[config.mk]
export PLATFORM = ihp-sg13g2
export DESIGN_NAME = pin_lock
export DESIGN_NICKNAME = d
export VERILOG_FILES = /design/src/rtl/pin_lock_pkg.sv /design/src/rtl/lockout_timer.sv /design/src/rtl/pin_lock.sv
export SDC_FILE = /design/constraint.sdc
export NUM_CORES = 1
export LEC_CHECK = 0
export ABC_AREA = 1
export BUFFER_PORTS_ARGS = -buffer_cell sg13g2_buf_4
export CORE_ASPECT_RATIO = 0.75
export CORE_MARGIN = 20
export CORE_UTILIZATION = 39
export DETAILED_ROUTE_END_ITERATION = 6
export GPL_TIMING_DRIVEN = 0
export PLACE_DENSITY = 0.66
export SLEW_MARGIN = 20
export SYNTH_ARGS = -nofsm -noshare
export SYNTH_HDL_FRONTEND = slang
export SYNTH_SLANG_ARGS = --single-unit
[constraint.sdc]
create_clock -name clk -period 1.3 [get_ports clk]
set_clock_uncertainty 0.15 [all_clocks]
set_input_delay 0.13 -clock clk [delete_from_list [all_inputs] [get_ports clk]]
set_output_delay 0.13 -clock clk [all_outputs]
set_load 0.1 [all_outputs]
[src/rtl/pin_lock_pkg.sv]
// Shared types and width helpers for the parametrised PIN-entry lock.
package pin_lock_pkg;

    typedef enum logic [1:0] {
        ENTRY    = 2'd0,
        UNLOCKED = 2'd1,
        PROGRAM  = 2'd2,
        LOCKOUT  = 2'd3
    } state_t;

    // Index width that stays legal when only one value is needed.
    function automatic int unsigned bits_for(input int unsigned n);
        return (n <= 1) ? 1 : $clog2(n);
    endfunction

endpackage

[src/rtl/lockout_timer.sv]
// Countdown for the lockout period: done is a registered pulse in the
// LOCKOUT_CYCLES-th cycle after start, so the owner leaves LOCKOUT on that edge.
module lockout_timer #(
    parameter int unsigned LOCKOUT_CYCLES = 16
) (
    input  logic clk,
    input  logic reset,
    input  logic start,
    output logic done
);

    localparam int unsigned CNT_W = $clog2(LOCKOUT_CYCLES + 1);

    logic [CNT_W-1:0] cnt;
    logic             active;

    always_ff @(posedge clk) begin
        if (reset) begin
            cnt    <= '0;
            active <= 1'b0;
            done   <= 1'b0;
        end else if (start) begin
            cnt    <= CNT_W'(LOCKOUT_CYCLES - 1);
            active <= 1'b1;
            done   <= (LOCKOUT_CYCLES == 1);
        end else if (active && (cnt != '0)) begin
            cnt    <= cnt - CNT_W'(1);
            done   <= (cnt == CNT_W'(1));
        end else begin
            active <= 1'b0;
            done   <= 1'b0;
        end
    end

endmodule

[src/rtl/pin_lock.sv]
// PIN-entry lock with programmable PIN, failed-attempt counting and timed lockout.
module pin_lock
    import pin_lock_pkg::*;
#(
    parameter int unsigned              DATA_W         = 8,
    parameter int unsigned              PIN_LEN        = 4,
    parameter int unsigned              MAX_TRIES      = 3,
    parameter int unsigned              LOCKOUT_CYCLES = 16,
    parameter logic [PIN_LEN*DATA_W-1:0] DEFAULT_PIN   = 32'hBAADC0DE
) (
    input  logic                             clk,
    input  logic                             reset,
    input  logic [DATA_W-1:0]                din,
    input  logic                             din_valid,
    input  logic                             relock,
    input  logic                             program_req,
    output logic                             unlocked,
    output logic                             programming,
    output logic                             lockout,
    output logic [$clog2(MAX_TRIES+1)-1:0]   fail_cnt
);

    localparam int unsigned FAIL_W = $clog2(MAX_TRIES + 1);
    localparam int unsigned IDX_W  = bits_for(PIN_LEN);
    localparam int unsigned PIN_W  = PIN_LEN * DATA_W;

    state_t             state;
    state_t             state_next;
    logic [IDX_W-1:0]   idx;
    logic               mismatch;
    logic [PIN_W-1:0]   pin_q;
    logic [PIN_W-1:0]   shadow;
    logic [PIN_W-1:0]   shadow_next;
    logic [DATA_W-1:0]  cur_digit;
    logic               last_digit;
    logic               pin_bad;
    logic               last_try;
    logic               timer_start;
    logic               timer_done;
    logic               unlocked_d;
    logic               programming_d;
    logic               lockout_d;

    // Digit 0 lives in the MSB slice of both the stored PIN and the shadow.
    always_comb begin
        cur_digit   = '0;
        shadow_next = shadow;
        for (int k = 0; k < PIN_LEN; k++) begin
            if (idx == IDX_W'(k)) begin
                cur_digit = pin_q[(PIN_LEN-1-k)*DATA_W +: DATA_W];
                shadow_next[(PIN_LEN-1-k)*DATA_W +: DATA_W] = din;
            end
        end
    end

    assign last_digit = (idx == IDX_W'(PIN_LEN - 1));
    assign pin_bad    = mismatch | (din != cur_digit);
    assign last_try   = (fail_cnt == FAIL_W'(MAX_TRIES - 1));

    always_ff @(posedge clk) begin
        if (reset) begin
            state       <= ENTRY;
            unlocked    <= 1'b0;
            programming <= 1'b0;
            lockout     <= 1'b0;
        end else begin
            state       <= state_next;
            unlocked    <= unlocked_d;
            programming <= programming_d;
            lockout     <= lockout_d;
        end
    end

    always_comb begin
        state_next = state;
        case (state)
            ENTRY: begin
                if (din_valid && last_digit) begin
                    if (!pin_bad)      state_next = UNLOCKED;
                    else if (last_try) state_next = LOCKOUT;
                end
            end
            UNLOCKED: begin
                if (relock)           state_next = ENTRY;
                else if (program_req) state_next = PROGRAM;
            end
            PROGRAM: begin
                if (din_valid && last_digit) state_next = ENTRY;
            end
            LOCKOUT: begin
                if (timer_done) state_next = ENTRY;
            end
            default: state_next = ENTRY;
        endcase
    end

    // Outputs are decoded from the next state and registered alongside it.
    always_comb begin
        unlocked_d    = (state_next == UNLOCKED);
        programming_d = (state_next == PROGRAM);
        lockout_d     = (state_next == LOCKOUT);
        timer_start   = (state_next == LOCKOUT) && (state != LOCKOUT);
    end

    // Entry always consumes PIN_LEN digits; a wrong digit only sets the sticky flag.
    always_ff @(posedge clk) begin
        if (reset) begin
            idx      <= '0;
            mismatch <= 1'b0;
            fail_cnt <= '0;
            pin_q    <= DEFAULT_PIN;
            shadow   <= '0;
        end else begin
            case (state)
                ENTRY: begin
                    if (din_valid) begin
                        if (last_digit) begin
                            idx      <= '0;
                            mismatch <= 1'b0;
                            if (!pin_bad)      fail_cnt <= '0;
                            else if (last_try) fail_cnt <= FAIL_W'(MAX_TRIES);
                            else               fail_cnt <= fail_cnt + FAIL_W'(1);
                        end else begin
                            idx      <= idx + IDX_W'(1);
                            mismatch <= pin_bad;
                        end
                    end
                end
                UNLOCKED: begin
                    if (!relock && program_req) idx <= '0;
                end
                PROGRAM: begin
                    if (din_valid) begin
                        shadow <= shadow_next;
                        if (last_digit) begin
                            pin_q <= shadow_next;
                            idx   <= '0;
                        end else begin
                            idx   <= idx + IDX_W'(1);
                        end
                    end
                end
                LOCKOUT: begin
                    if (timer_done) fail_cnt <= '0;
                end
                default: ;
            endcase
        end
    end

    lockout_timer #(
        .LOCKOUT_CYCLES (LOCKOUT_CYCLES)
    ) u_lockout_timer (
        .clk   (clk),
        .reset (reset),
        .start (timer_start),
        .done  (timer_done)
    );

    cover property (@(posedge clk) unlocked);
    cover property (@(posedge clk) lockout);
    cover property (@(posedge clk) (state == PROGRAM) && (state_next == ENTRY));

endmodule

### Word level (Yosys, flattened, before mapping)

Index checks and enable logic that the tools add are counted.

* register bits: 81
* bits of input ports: 13
* output and inout port bits: 5
* logic and storage cells: 87

* $add $sub $neg: 3
* equality and inequality tests: 19
* mux-type cells: 31
* bitwise logic cells: 2
* reduce and logical (&&, ||, !) cells: 19

Operator list (count)
* two-way mux 8 bit: 8
* two-way mux 2 bit: 15
* == test 2 bit (second input constant): 7
* != test 2 bit (second input constant): 5
* two-way mux 4 bit: 2
* != test 8 bit: 1
* one-hot mux 2 bit (2 select lines): 2
* one-hot mux 2 bit (4 select lines): 1
* == test 2 x 1 -> 1 bit (second input constant): 3
* AND reduction 3 bit: 2
* nonzero test 2 bit: 3
* == test 5 x 1 -> 1 bit (second input constant): 1
* nonzero test 5 bit: 1
* subtractor 5 x 1 -> 5 bit (second input constant): 1
* adder 2 x 1 -> 2 bit (second input constant): 2
* logical AND 1 bit: 4
* zero test 2 bit: 2
* != test 2 x 1 -> 1 bit (second input constant): 2
* AND reduction 2 bit: 2
* AND reduction 4 bit: 1
* OR reduction 2 bit: 2
* two-way mux 1 bit: 3
* OR reduction 3 bit: 1
* zero test 1 bit: 1
* other kinds (2): 2

### Depth between registers and ports, before layout

Gate-level depths: netlist of the first run.

* word-level depth: 13
* mapped depth: 15
* mapped depth without buffers: 14

### Cells and area by module

Synthesis of the first run repeated with hierarchy kept, for this count alone.

* cells, all modules: 510
* area total of the unflattened synthesis: 7250.3 sq um

By module, submodules not included
* pin_lock: instances 1, cells an instance 462, area an instance 6553.6 sq um, sequential area each 3233.3 sq um
* lockout_timer: instances 1, cells an instance 48, area an instance 696.7 sq um, sequential area each 342.9 sq um

### Least setup slack after synthesis of the first run

OpenSTA, ideal clock, no wires.

* path type: register -> register
* start: register idx[1]
* end: register unlocked
* library setup time: 0.121 ns
* arrival time: 1.184 ns
* data required time: 1.029 ns
* slack: -0.155 ns
* stages on the path, launching flop included: 14
* buffers on the path: 1
* clock period less this slack: 1.455 ns
* cells stage by stage: dfrbpq_1 > buf_16 > inv_8 > nor2_2 > nand2_2 > nand2_2 > nor2_2 > xnor2_1 > nor2_2 > nor2b_2 > nand2_2 > nand2_2 > nand3_1 > nor2b_2

* longest elaborated chain between the ends: 11
* elaborated cells on any way between the ends: 16
* classes of those cells: eq/ne: 5; mux: 8; bitwise: 1; reduce/logical: 2

Ends and longest elaborated chain
* from (decl): line pin_lock.sv:29 `logic [IDX_W-1:0] idx;`
* from (signal assigned): line pin_lock.sv:124 `idx <= idx + IDX_W'(1);`
* from (signal assigned): line pin_lock.sv:139 `idx <= idx + IDX_W'(1);`
* zero test 2 bit: line pin_lock.sv:49 `if (idx == IDX_W'(k)) begin`
* two-way mux 8 bit (4 in a row): line pin_lock.sv:49
* != test 8 bit: line pin_lock.sv:57 `assign pin_bad = mismatch | (din != cur_digit);`
* OR 1 bit: line pin_lock.sv:57
* two-way mux 2 bit: line pin_lock.sv:79 `if (!pin_bad) state_next = UNLOCKED;`
* two-way mux 2 bit: line pin_lock.sv:78 `if (din_valid && last_digit) begin`
* one-hot mux 2 bit (4 select lines) *: line pin_lock.sv:76 `case (state)`
* == test 2 x 1 -> 1 bit *: line pin_lock.sv:99 `unlocked_d = (state_next == UNLOCKED);`
* to (signal assigned): line pin_lock.sv:68 `unlocked <= unlocked_d;`
* to (decl): line pin_lock.sv:17 `output logic unlocked,`

Every way passes the cells marked *; elsewhere a longest branch is shown, timed or not.
A chain may end at the register's enable or synchronous reset.

### Final worst setup path of the first run

* start: register idx[0]
* end: register u_lockout_timer.cnt[0]

* longest elaborated chain between the ends: 13
* elaborated cells on any way between the ends: 19
* classes of those cells: eq/ne: 5; mux: 9; bitwise: 1; reduce/logical: 4

Ends and longest elaborated chain
* zero test 2 bit: line pin_lock.sv:49
* two-way mux 8 bit (4 in a row): line pin_lock.sv:49
* != test 8 bit: line pin_lock.sv:57
* OR 1 bit: line pin_lock.sv:57
* two-way mux 2 bit: line pin_lock.sv:79
* two-way mux 2 bit: line pin_lock.sv:78
* one-hot mux 2 bit (4 select lines) *: line pin_lock.sv:76
* == test 2 bit *: line pin_lock.sv:102 `timer_start = (state_next == LOCKOUT) && (state != LOCKOUT);`
* logical AND 1 bit *: line pin_lock.sv:102
* two-way mux 4 bit or nonzero test 2 bit (tied branches)
* to (signal assigned): line lockout_timer.sv:23 `cnt <= CNT_W'(LOCKOUT_CYCLES - 1);`
* to (signal assigned): line lockout_timer.sv:27 `cnt <= cnt - CNT_W'(1);`
* to (decl): line lockout_timer.sv:14 `logic [CNT_W-1:0] cnt;`

Marked as above.

==> results of run 1 <==
through the flow:
stage | util | instance area [µm²] | TNS (ns)
2_1_floorplan | - | 7620 | -0.658
3_3_place_gp | 0.445 | 7850 | -9.85
3_5_place_dp | 0.455 | 8030 | -35.05
4_1_cts | 0.555 | 9790 | -7.43
5_1_grt | 0.589 | 10400 | -8.24
6_report | 0.589 | 10400 | -4.86
tightest hold or removal path, cell delays in order:
cell and delay [ns]:
buf_1 0.10, buf_1 0.11, a21o_1 0.08, a21oi_1 0.03
sequential cells by signal, indices dropped and copies added, names as in the netlist:
name	flops
unlocked	1
idx	2
programming	1
mismatch	1
u_lockout_timer.active	1
pin_q	32
fail_cnt	2
u_lockout_timer.cnt	5
lockout	1
u_lockout_timer.done	1
state	2
shadow	24
cells in the final DEF (no fill, tap or decap):
cell type      netlist  layout
nand3_1             22      22
dfrbpq_2             0       3
xnor2_1              4       4
inv_1               49      53
inv_2                1       2
nor3_1               5       4
buf_8                4      21
buf_1               17      38
a21oi_1             56      42
dlygate4sd3_1        0      12
nor2_2               8      24
inv_4                1       2
a21oi_2              1      15
buf_16               1      31
inv_8                1       2
a22oi_1              2       2
nor4_1               3       3
and3_1               1       1
buf_4                2      22
nor2b_1              8       6
nor2_1              60      44
nand3b_1             2       2
buf_2                4      15
nand2_1             74      57
tiehi                1      73
a21o_1               7       7
o21ai_1             63      63
nand2_2             13      30
nor3_2               0       1
nor2b_2              2       4
dfrbpq_1            73      70
worst max path at each step:
stage               slack, ns                                   to  depth (start not counted)                start
floorplan               -0.11                  unlocked$_SDFF_PP0_                         13  idx[1]$_SDFFE_PP0P_
global placement        -0.34                  unlocked$_SDFF_PP0_                         13  idx[1]$_SDFFE_PP0P_
detailed placement      -0.88               pin_q[29]$_SDFFE_PP1P_                         15            din_valid
CTS                     -0.28                  unlocked$_SDFF_PP0_                         15  idx[1]$_SDFFE_PP0P_
global route            -0.43  u_lockout_timer.active$_SDFFE_PP0P_                         14  idx[0]$_SDFFE_PP0P_
finish                  -0.33  u_lockout_timer.cnt[0]$_SDFFE_PP0P_                         14  idx[0]$_SDFFE_PP0P_
kinds of logic after synthesis:
group / synth area share
compound gates: 0.170
xor+xnor: 0.00819
flops: 0.504
simple gates: 0.228
other cells: 0.00102
buf+inv: 0.0890
metal layers:
layer / track usage / up-vias / wire length, µm
Metal1: - / 1944 / -
Metal4: 0.000746 / 5 / 724
Metal3: 0.122 / 112 / 7690
Metal5: 0 / - / 74
Metal2: 0.166 / 1735 / 8070
power by group through the flow:
stage	Clock [W]	Combinational, W	Sequential [W]
4_1_cts	0.00266	0.000417	0.00297
2_1_floorplan	0	0.000215	0.00300
3_5_place_dp	0	0.000322	0.00300
6_report	0.00264	0.000491	0.00297
3_3_place_gp	0	0.000304	0.00300
5_1_grt	0.00276	0.000524	0.00297
timing repair:
item / CTS / global route
pin swaps: 20 / 22
hold buffers: 12 / 0
gates cloned: 0 / 0
hold endpoints to repair: 10 / 0
setup buffers: 29 / 16
endpoints found under the setup margin: 71 / 68
gates resized for setup: 94 / 80
cell type report:
type | count | area share
Buffer | 26 | 0.0498
Clock buffer | 17 | 0.0721
Tie cell | 73 | 0.0510
Multi-Input combinational cell | 331 | 0.297
Clock inverter | 7 | 0.00367
Sequential cell | 73 | 0.345
Inverter | 52 | 0.0311
Timing Repair Buffer | 96 | 0.150
==> qor.txt, run 1 <==
Vias per cell: 5.62
Synth cell types: 28
DR WL/cell: 24.5 µm
Yosys top cell area share: 0.504
Status: finished, violations left
Arrival time worst endpoint: 1.65 ns
Sequential area share after synthesis: 0.504
Worst setup SP type: flop
Critical path's top delay family: simple AND/OR/NAND/NOR gates
Tcrit/Tclk final: 1.25
CTS Buffer Depth: 2
Seq pwr share: 0.487
Crit-path max FO: 8
Worst reg2reg setup slack: -0.33 ns
CP peak stage delay: 0.18 ns
Avg Inst Size Synth: 14.6 µm²
Hold WC Path Type: in -> reg
CP Capture Type: flop
HP Start: reset
RSZ-0062 raised after global routing: yes
Max VDD drop: 6970 µV
Fill count: 901
Net Sw Frac: 0.172
Cell Area, Synth: 0.00709 mm²
Hold WS: 0.0358 ns
Yosys top cell by area: dfrbpq_1
Placed cell count: 598
Initial DRT Pass Iterations: 4
DR iter-0 viols: 210
Non-Filler Instances: 675
CP max stage cell: dfrbpq_1
Max-slew violation count: 0
P_int: 0.00505 W
CTS clk-pin slew, worst paths: 0.03 ns
Worst-Margin Slew: 0.291 ns
Critical Path RT: 1.32 ns
GRT Util Overall: 0.0708
Clk sinks: 73
Max-fanout violation count: 1
H-tree Lvls: 4
Clock power share: 0.432
First-pass GRT wire length: 24.1 mm
Num CTS Buffers: 17
Final WL: 16.6 mm
Tmin final: 1.63 ns
Root Buffer: buf_8
Initial Util: 0.402
Gate Count Post-Synth: 485
Dpl hpwl: 11.6 mm
Hold Crit Depth: 4
Antenna-violating nets left: 0
Diode count: 0
Ratio of cells with drive above 1 in the final layout: 0.255
Gate power share: 0.080
Main flop type after synthesis: dfrbpq_1
TritonCTS clock tree: done
Std cell rows: 30
Setup-failing EPs final: 36
Power density over cell area: 587 mW/mm²
Sw Pwr: 0.00105 W
Max_cap viols: 0
GRT overflow: 0
GP Congestion: 0.458
Register area: 0.00358 mm²
I/O Pins: 18
Failing checks: max-fanout violations, negative setup slack
Vias in the first global route: 3662
Die width: 196 µm
Tapcell count: 0
Crit path buf inv count: 4
Post-synthesis register bit count: 73
Synth top cells by count: nand2_1 (74), dfrbpq_1 (73), o21ai_1 (63), nor2_1 (60), a21oi_1 (56)
DR vias: 3796
Multi-input logic area: 0.00309 mm²
Die ar.: 0.0307 mm²
IO buf count: 16
Final Power: 0.00610 W
Hold Violations, Final: 0
CORE AREA: 0.0176 mm²
Largest cells by area after synthesis: dfrbpq_1 (50%), o21ai_1 (8.1%), nand2_1 (7.6%)
Most common cell in the netlist: nand2_1
Area grow syn2layout: 46.5%
R2R depth: 14
Antenna violations before repair: 0
Clock Latency Late Sink: 0.30 ns
Max_slew headroom: 0.884
Fmax: 613 MHz
Final WS setup: -0.330 ns
LEAKAGE: 549 nW
Ys Warns: 1
R2R Path Start: idx[0]$_SDFFE_PP0P_
Worst Hold End: pin_q[22]$_SDFFE_PP0P_
Cell Chain, Critical Path: buf_8 > buf_16 > buf_16 > nand2_2 > nor2_2 > nor2_2 > nand3_1 > nand2_2 > nand3_1 > nor2b_2 > nand2_2 > nand2_2 > buf_2 > a21oi_2
DRC viols: 0
Die Y: 157 µm
Pin count of the biggest net entering global routing: 17
RR Endpoint: u_lockout_timer.cnt[0]$_SDFFE_PP0P_
Setup CP Type: reg -> reg
Most Frequent Cell on Critical Path: nand2_2
Dpl ws: -0.879 ns
Fin nets: 683
Power figures use the tool's default switching activity.
==> run 2, diff against run 1 <==
--- a/config.mk
+++ b/config.mk
@@ -7,12 +7,14 @@
 export LEC_CHECK = 0
 export ABC_AREA = 1
 export BUFFER_PORTS_ARGS = -buffer_cell sg13g2_buf_4
+export CELL_PAD_IN_SITES_DETAIL_PLACEMENT = 1
+export CELL_PAD_IN_SITES_GLOBAL_PLACEMENT = 1
 export CORE_ASPECT_RATIO = 0.75
 export CORE_MARGIN = 20
 export CORE_UTILIZATION = 39
 export DETAILED_ROUTE_END_ITERATION = 6
 export GPL_TIMING_DRIVEN = 0
-export PLACE_DENSITY = 0.66
+export PLACE_DENSITY = 0.78
 export SLEW_MARGIN = 20
 export SYNTH_ARGS = -nofsm -noshare
 export SYNTH_HDL_FRONTEND = slang
==> run 2 against run 1 <==
Compared with the run above: the flow still finishes with violations (max-fanout violations, negative setup slack); worst setup slack got worse by 0.29 ns; critical path type unchanged; non-clock buffer count increased by 14; critical path depth decreased by 1; combinational power increased by 17%; core utilization increased by 4.6 points; global-route usage increased by 2.2 points; worst hold slack improved by 0.044 ns; final area increased by 7.8%; total power increased by 4.1%.
==> qor.txt, run 2 (synthesis results as in run 1) <==
Clock Latency Late Sink: 0.30 ns
H-tree Lvls: 4
Worst reg2reg setup slack: -0.62 ns
Metal2 Track Usage GR: 0.230
Max-slew violation count: 0
Hold Crit Depth: 4
GP Congestion: 0.455
Hold WS: 0.0801 ns
Commonest cells after routing, fill and taps aside: tiehi (73), dfrbpq_1 (69), o21ai_1 (63), inv_1 (52), nand2_1 (50)
Tmin final: 1.92 ns
Num CTS Buffers: 17
GRT overflow: 0
Failing checks: max-fanout violations, negative setup slack
Post-Route Setup TNS: -15.47 ns
Max VDD drop: 13000 µV
CTS clk-pin slew, worst paths: 0.03 ns
Status: finished, violations left
P_int: 0.00513 W
HP Start: din_valid
RSZ-0062 raised after global routing: yes
Ratio of cells with drive above 1 in the final layout: 0.301
Final WS setup: -0.618 ns
Tapcell count: 0
Setup-failing EPs final: 65
Final WL: 25.3 mm
Vias per cell: 6.31
Gate power share: 0.090
Hold Violations, Final: 0
Clock power share: 0.441
DR WL/cell: 36.3 µm
Max reg flops: 32
Metal3 GRT Util: 0.147
Fill count: 1133
Worst Hold End: programming$_SDFF_PP0_
Diode count: 0
Area grow syn2layout: 57.9%
Setup CP Type: reg -> reg
DRC viols: 0
Most Frequent Cell on Critical Path: nand2_2
Max_slew headroom: 0.871
Dpl hpwl: 13.3 mm
Commonest non-fill, non-tap cell in the layout: tiehi
Max_cap viols: 0
Clk sinks: 73
IO buf count: 16
Critical Path RT: 1.32 ns
CP max stage cell: dfrbpq_2
CP peak stage delay: 0.23 ns
Sw Pwr: 0.00122 W
Critical path's top delay family: simple AND/OR/NAND/NOR gates
Seq pwr share: 0.468
CORE AREA: 0.0176 mm²
Cell Chain, Critical Path: buf_16 > buf_16 > nand2_2 > buf_4 > o21ai_1 > nor3_1 > nor2_1 > nand2_1 > nor2_2 > nand2_2 > nand2_2 > buf_8 > a21oi_1
DP Area: 0.00803 mm²
Net Sw Frac: 0.191
Biggest regs: pin_q (32), shadow (24), u_lockout_timer.cnt (5)
Register area: 0.00358 mm²
Max-fanout violation count: 1
Arrival time worst endpoint: 1.94 ns
GRT Util Overall: 0.0927
TritonCTS clock tree: done
Crit path buf inv count: 4
CTS Buffer Depth: 2
Fmax: 521 MHz
Pin count of the biggest net entering global routing: 17
Most Crowded Layer GR: Metal2
Tcrit/Tclk final: 1.48
Power density over cell area: 567 mW/mm²
Antenna-violating nets left: 0
DR vias: 4397
Die Y: 157 µm
Crit-path max FO: 6
R2R depth: 13
Fin nets: 697
Metal4 usage: 0.00463
Vias in the first global route: 4145
Multi-input logic area: 0.00318 mm²
Worst setup SP type: flop
Worst-Margin Slew: 0.323 ns
Cell area after layout: 0.0112 mm²
First-pass GRT wire length: 31.1 mm
LEAKAGE: 431 nW
CP Capture Type: flop
Hold WC Path Type: in -> reg
Final Power: 0.00635 W
Std cell rows: 30
Dpl ws: -0.864 ns
Initial DRT Pass Iterations: 4
DR iter-0 viols: 412
Antenna violations before repair: 0
R2R Path Start: idx[1]$_SDFFE_PP0P_
Initial Util: 0.402
Die ar.: 0.0307 mm²
RR Endpoint: u_lockout_timer.cnt[1]$_SDFFE_PP0P_
Die width: 196 µm
Root Buffer: buf_8
I/O Pins: 18
Largest register by flop count: pin_q
==> run 2: tightest hold or removal path: cells and delay by family <==
family	cells	cell delay (ns)
buffers and inverters	2	0.11
AOI/OAI and AO/OA	2	0.23
==> run 2: per-stage QoR <==
stage | std cells | utilization
6_report | 697 | 0.635
5_1_grt | 697 | 0.635
4_1_cts | 676 | 0.581
3_5_place_dp | 598 | 0.455
3_3_place_gp | 573 | 0.445
2_1_floorplan | 557 | -
==> run 2: repair_timing <==
action | 4_1_cts | 5_1_grt
setup buffers | 37 | 26
resized for setup | 138 | 93
hold buffers | 12 | 0
pin swaps | 31 | 35
setup endpoints to repair | 70 | 71
hold endpoints to repair | 12 | 0
==> run 2: per-layer routing <==
layer / share of wire / wire, µm
Metal2: 0.52 / 13200
Metal3: 0.40 / 10000
Metal4: 0.079 / 2000
Metal5: 0.0035 / 88
==> run 2: area by class of cell <==
| type | count | area share |
|---|---|---|
| Clock inverter | 7 | 0.00340 |
| Tie cell | 73 | 0.0473 |
| Inverter | 52 | 0.0290 |
| Buffer | 25 | 0.0535 |
| Timing Repair Buffer | 111 | 0.191 |
| Sequential cell | 73 | 0.320 |
| Multi-Input combinational cell | 331 | 0.284 |
| Clock buffer | 25 | 0.0721 |
==> run 2: how the worst max path moves through the flow <==
stage	start	end	depth (start not counted)
CTS	idx[1]$_SDFFE_PP0P_	unlocked$_SDFF_PP0_	15
global route	idx[0]$_SDFFE_PP0P_	unlocked$_SDFF_PP0_	14
global placement	idx[1]$_SDFFE_PP0P_	unlocked$_SDFF_PP0_	13
finish	idx[1]$_SDFFE_PP0P_	u_lockout_timer.cnt[1]$_SDFFE_PP0P_	13
detailed placement	din_valid	pin_q[23]$_SDFFE_PP1P_	15
floorplan	idx[1]$_SDFFE_PP0P_	unlocked$_SDFF_PP0_	13
==> run 2: power groups by stage <==
stage                     Combinational (W)  Clock [W]  Sequential (W)
after floorplan                    0.000215          0         0.00300
after global placement             0.000312          0         0.00300
after detailed placement           0.000335          0         0.00300
after CTS                          0.000448    0.00279         0.00297
after global routing               0.000601    0.00294         0.00297
final                              0.000574    0.00280         0.00297
==> run 3, diff against run 2 <==
--- a/config.mk
+++ b/config.mk
@@ -9,9 +9,9 @@
 export BUFFER_PORTS_ARGS = -buffer_cell sg13g2_buf_4
 export CELL_PAD_IN_SITES_DETAIL_PLACEMENT = 1
 export CELL_PAD_IN_SITES_GLOBAL_PLACEMENT = 1
-export CORE_ASPECT_RATIO = 0.75
 export CORE_MARGIN = 20
 export CORE_UTILIZATION = 39
+export CTS_BUF_LIST = sg13g2_buf_2
 export DETAILED_ROUTE_END_ITERATION = 6
 export GPL_TIMING_DRIVEN = 0
 export PLACE_DENSITY = 0.78
==> run 3 against run 2 <==
Compared with the run above: the run still ends with max-fanout violations, negative setup slack unresolved; via count shrank 7.6%; count of clock-buffer cells in the layout decreased by 8; register-to-register slack better by 0.23 ns; sequential share of layout area increased by 3.8 points; critical path depth is the same; flip-flop and latch count unchanged; largest cell class unchanged; non-clock buffer count decreased by 5; cell count decreased by 1.9%; maximum frequency rose by 14%; final area down 11%; largest power group unchanged.
==> qor.txt, run 3 (synthesis results as in run 1) <==
Initial Util: 0.411
Dpl ws: -0.846 ns
Cell Chain, Critical Path: buf_1 > nor2_2 > buf_8 > buf_8 > nand2_2 > o21ai_1 > o21ai_1 > nand3_1 > nor2_2 > nand2_2 > nand2_2 > nand2_2 > nor2b_1
Most Frequent Cell on Critical Path: nand2_2
I/O Pins: 18
Final WL: 20.8 mm
Antenna violations before repair: 0
RR Endpoint: u_lockout_timer.done$_SDFF_PP0_
LEAKAGE: 450 nW
Hold WC Path Type: in -> reg
Final WS setup: -0.384 ns
Post-Route Setup TNS: -7.86 ns
Initial DRT Pass Iterations: 4
Std cell rows: 34
DR iter-0 viols: 348
GRT overflow: 0
R2R Path Start: idx[1]$_SDFFE_PP0P_
R2R depth: 13
Largest register by flop count: pin_q
Crit-path max FO: 8
Pin count of the biggest net entering global routing: 17
Failing checks: max-fanout violations, negative setup slack
Worst Hold End: programming$_SDFF_PP0_
Setup CP Type: reg -> reg
CP peak stage delay: 0.23 ns
RSZ-0062 raised after global routing: yes
GRT Util Overall: 0.0857
Die Y: 175 µm
CP max stage cell: dfrbpq_2
HP Start: din_valid
Max VDD drop: 9880 µV
Max-slew violation count: 0
Num CTS Buffers: 17
Setup-failing EPs final: 52
Critical Path RT: 1.33 ns
Max reg flops: 32
Tcrit/Tclk final: 1.30
TritonCTS clock tree: done
Commonest cells after routing, fill and taps aside: tiehi (73), dfrbpq_1 (70), o21ai_1 (63), inv_1 (53), nand2_1 (47)
Area grow syn2layout: 41.2%
Vias per cell: 5.94
GP Congestion: 0.468
Vias in the first global route: 4023
Tapcell count: 0
Worst reg2reg setup slack: -0.38 ns
Worst setup SP type: flop
Die width: 175 µm
DR vias: 4063
DR WL/cell: 30.3 µm
Antenna-violating nets left: 0
Clk sinks: 73
Fin nets: 692
Clock Latency Late Sink: 0.33 ns
Max_slew headroom: 0.875
Max_cap viols: 0
CTS clk-pin slew, worst paths: 0.08 ns
Hold Crit Depth: 4
H-tree Lvls: 4
Ratio of cells with drive above 1 in the final layout: 0.282
CORE AREA: 0.0173 mm²
Tmin final: 1.68 ns
Fill count: 1173
CTS Buffer Depth: 2
First-pass GRT wire length: 29.2 mm
IO buf count: 16
Fmax: 594 MHz
DRC viols: 0
Hold Violations, Final: 0
CP Capture Type: flop
Biggest regs: pin_q (32), shadow (24), u_lockout_timer.cnt (5)
Hold WS: 0.0169 ns
Dpl hpwl: 12.7 mm
Arrival time worst endpoint: 1.72 ns
Commonest non-fill, non-tap cell in the layout: tiehi
Power density over cell area: 428 mW/mm²
Max-fanout violation count: 1
Die ar.: 0.0306 mm²
Root Buffer: buf_2
Diode count: 0
Worst-Margin Slew: 0.314 ns
Status: finished, violations left
run 3: cell count changes in the layout (fill, tap and decap cells not counted), sizes merged:
cell,delta
dlygate4sd2,-1
dlygate4sd3,+3
buf,-15
run 3: worst max-delay path by stage:
stage,slack (ns),cells past startpoint,startpoint,end
after floorplan,-0.11,13,idx[1]$_SDFFE_PP0P_,unlocked$_SDFF_PP0_
after global placement,-0.34,13,idx[1]$_SDFFE_PP0P_,unlocked$_SDFF_PP0_
after detailed placement,-0.85,15,din_valid,pin_q[23]$_SDFFE_PP1P_
after CTS,-0.32,15,idx[0]$_SDFFE_PP0P_,u_lockout_timer.cnt[0]$_SDFFE_PP0P_
after global routing,-0.48,14,idx[1]$_SDFFE_PP0P_,u_lockout_timer.done$_SDFF_PP0_
final,-0.38,13,idx[1]$_SDFFE_PP0P_,u_lockout_timer.done$_SDFF_PP0_
run 3: per-layer routing:
metal | vias to the layer above | track usage | wire length (µm)
Metal5 | - | 0 | 100
Metal4 | 9 | 0.00220 | 1260
Metal3 | 183 | 0.133 | 8380
Metal2 | 1918 | 0.218 | 11000
Metal1 | 1953 | - | -
run 3: where the power goes:
group          switching [W]  internal (W)  total (W)
combinational       0.000294      0.000213   0.000507
clock               0.000570      0.000272   0.000842
sequential        0.00000336       0.00293    0.00294
run 3: timing repair:
item / in CTS / in global routing
endpoints found under the setup margin: 70 / 68
hold endpoints to repair: 13 / 0
pin swaps: 24 / 41
resized for setup: 128 / 70
setup buffers: 33 / 25
hold buffers: 15 / 0
run 3: worst max-delay path: cells and delay by family (launching register included):
kind	cells	cell delay, ns
DFF	1	0.23
buffers and inverters	3	0.24
AOI/OAI and AO/OA	2	0.25
and+or+nand+nor	8	0.68
run 3: area by class of cell:
cell class,count,area (µm²),area share
sequential,73,3580,0.358
multi-input combinational,331,3170,0.317
timing repair buffer,107,1700,0.169
tie,73,530,0.0529
buffer,24,517,0.0516
inverter,52,323,0.0323
clock buffer,17,154,0.0154
clock inverter,7,38.1,0.00381
run 3: through the flow:
stage                     total power [W]  cells   util  cell area, µm²
after floorplan                   0.00321    557      -            7620
after global placement            0.00330    573  0.454            7850
after detailed placement          0.00333    598  0.465            8030
after CTS                         0.00421    668  0.552            9540
after global routing              0.00441    684  0.580           10000
final                             0.00429    684  0.580           10000
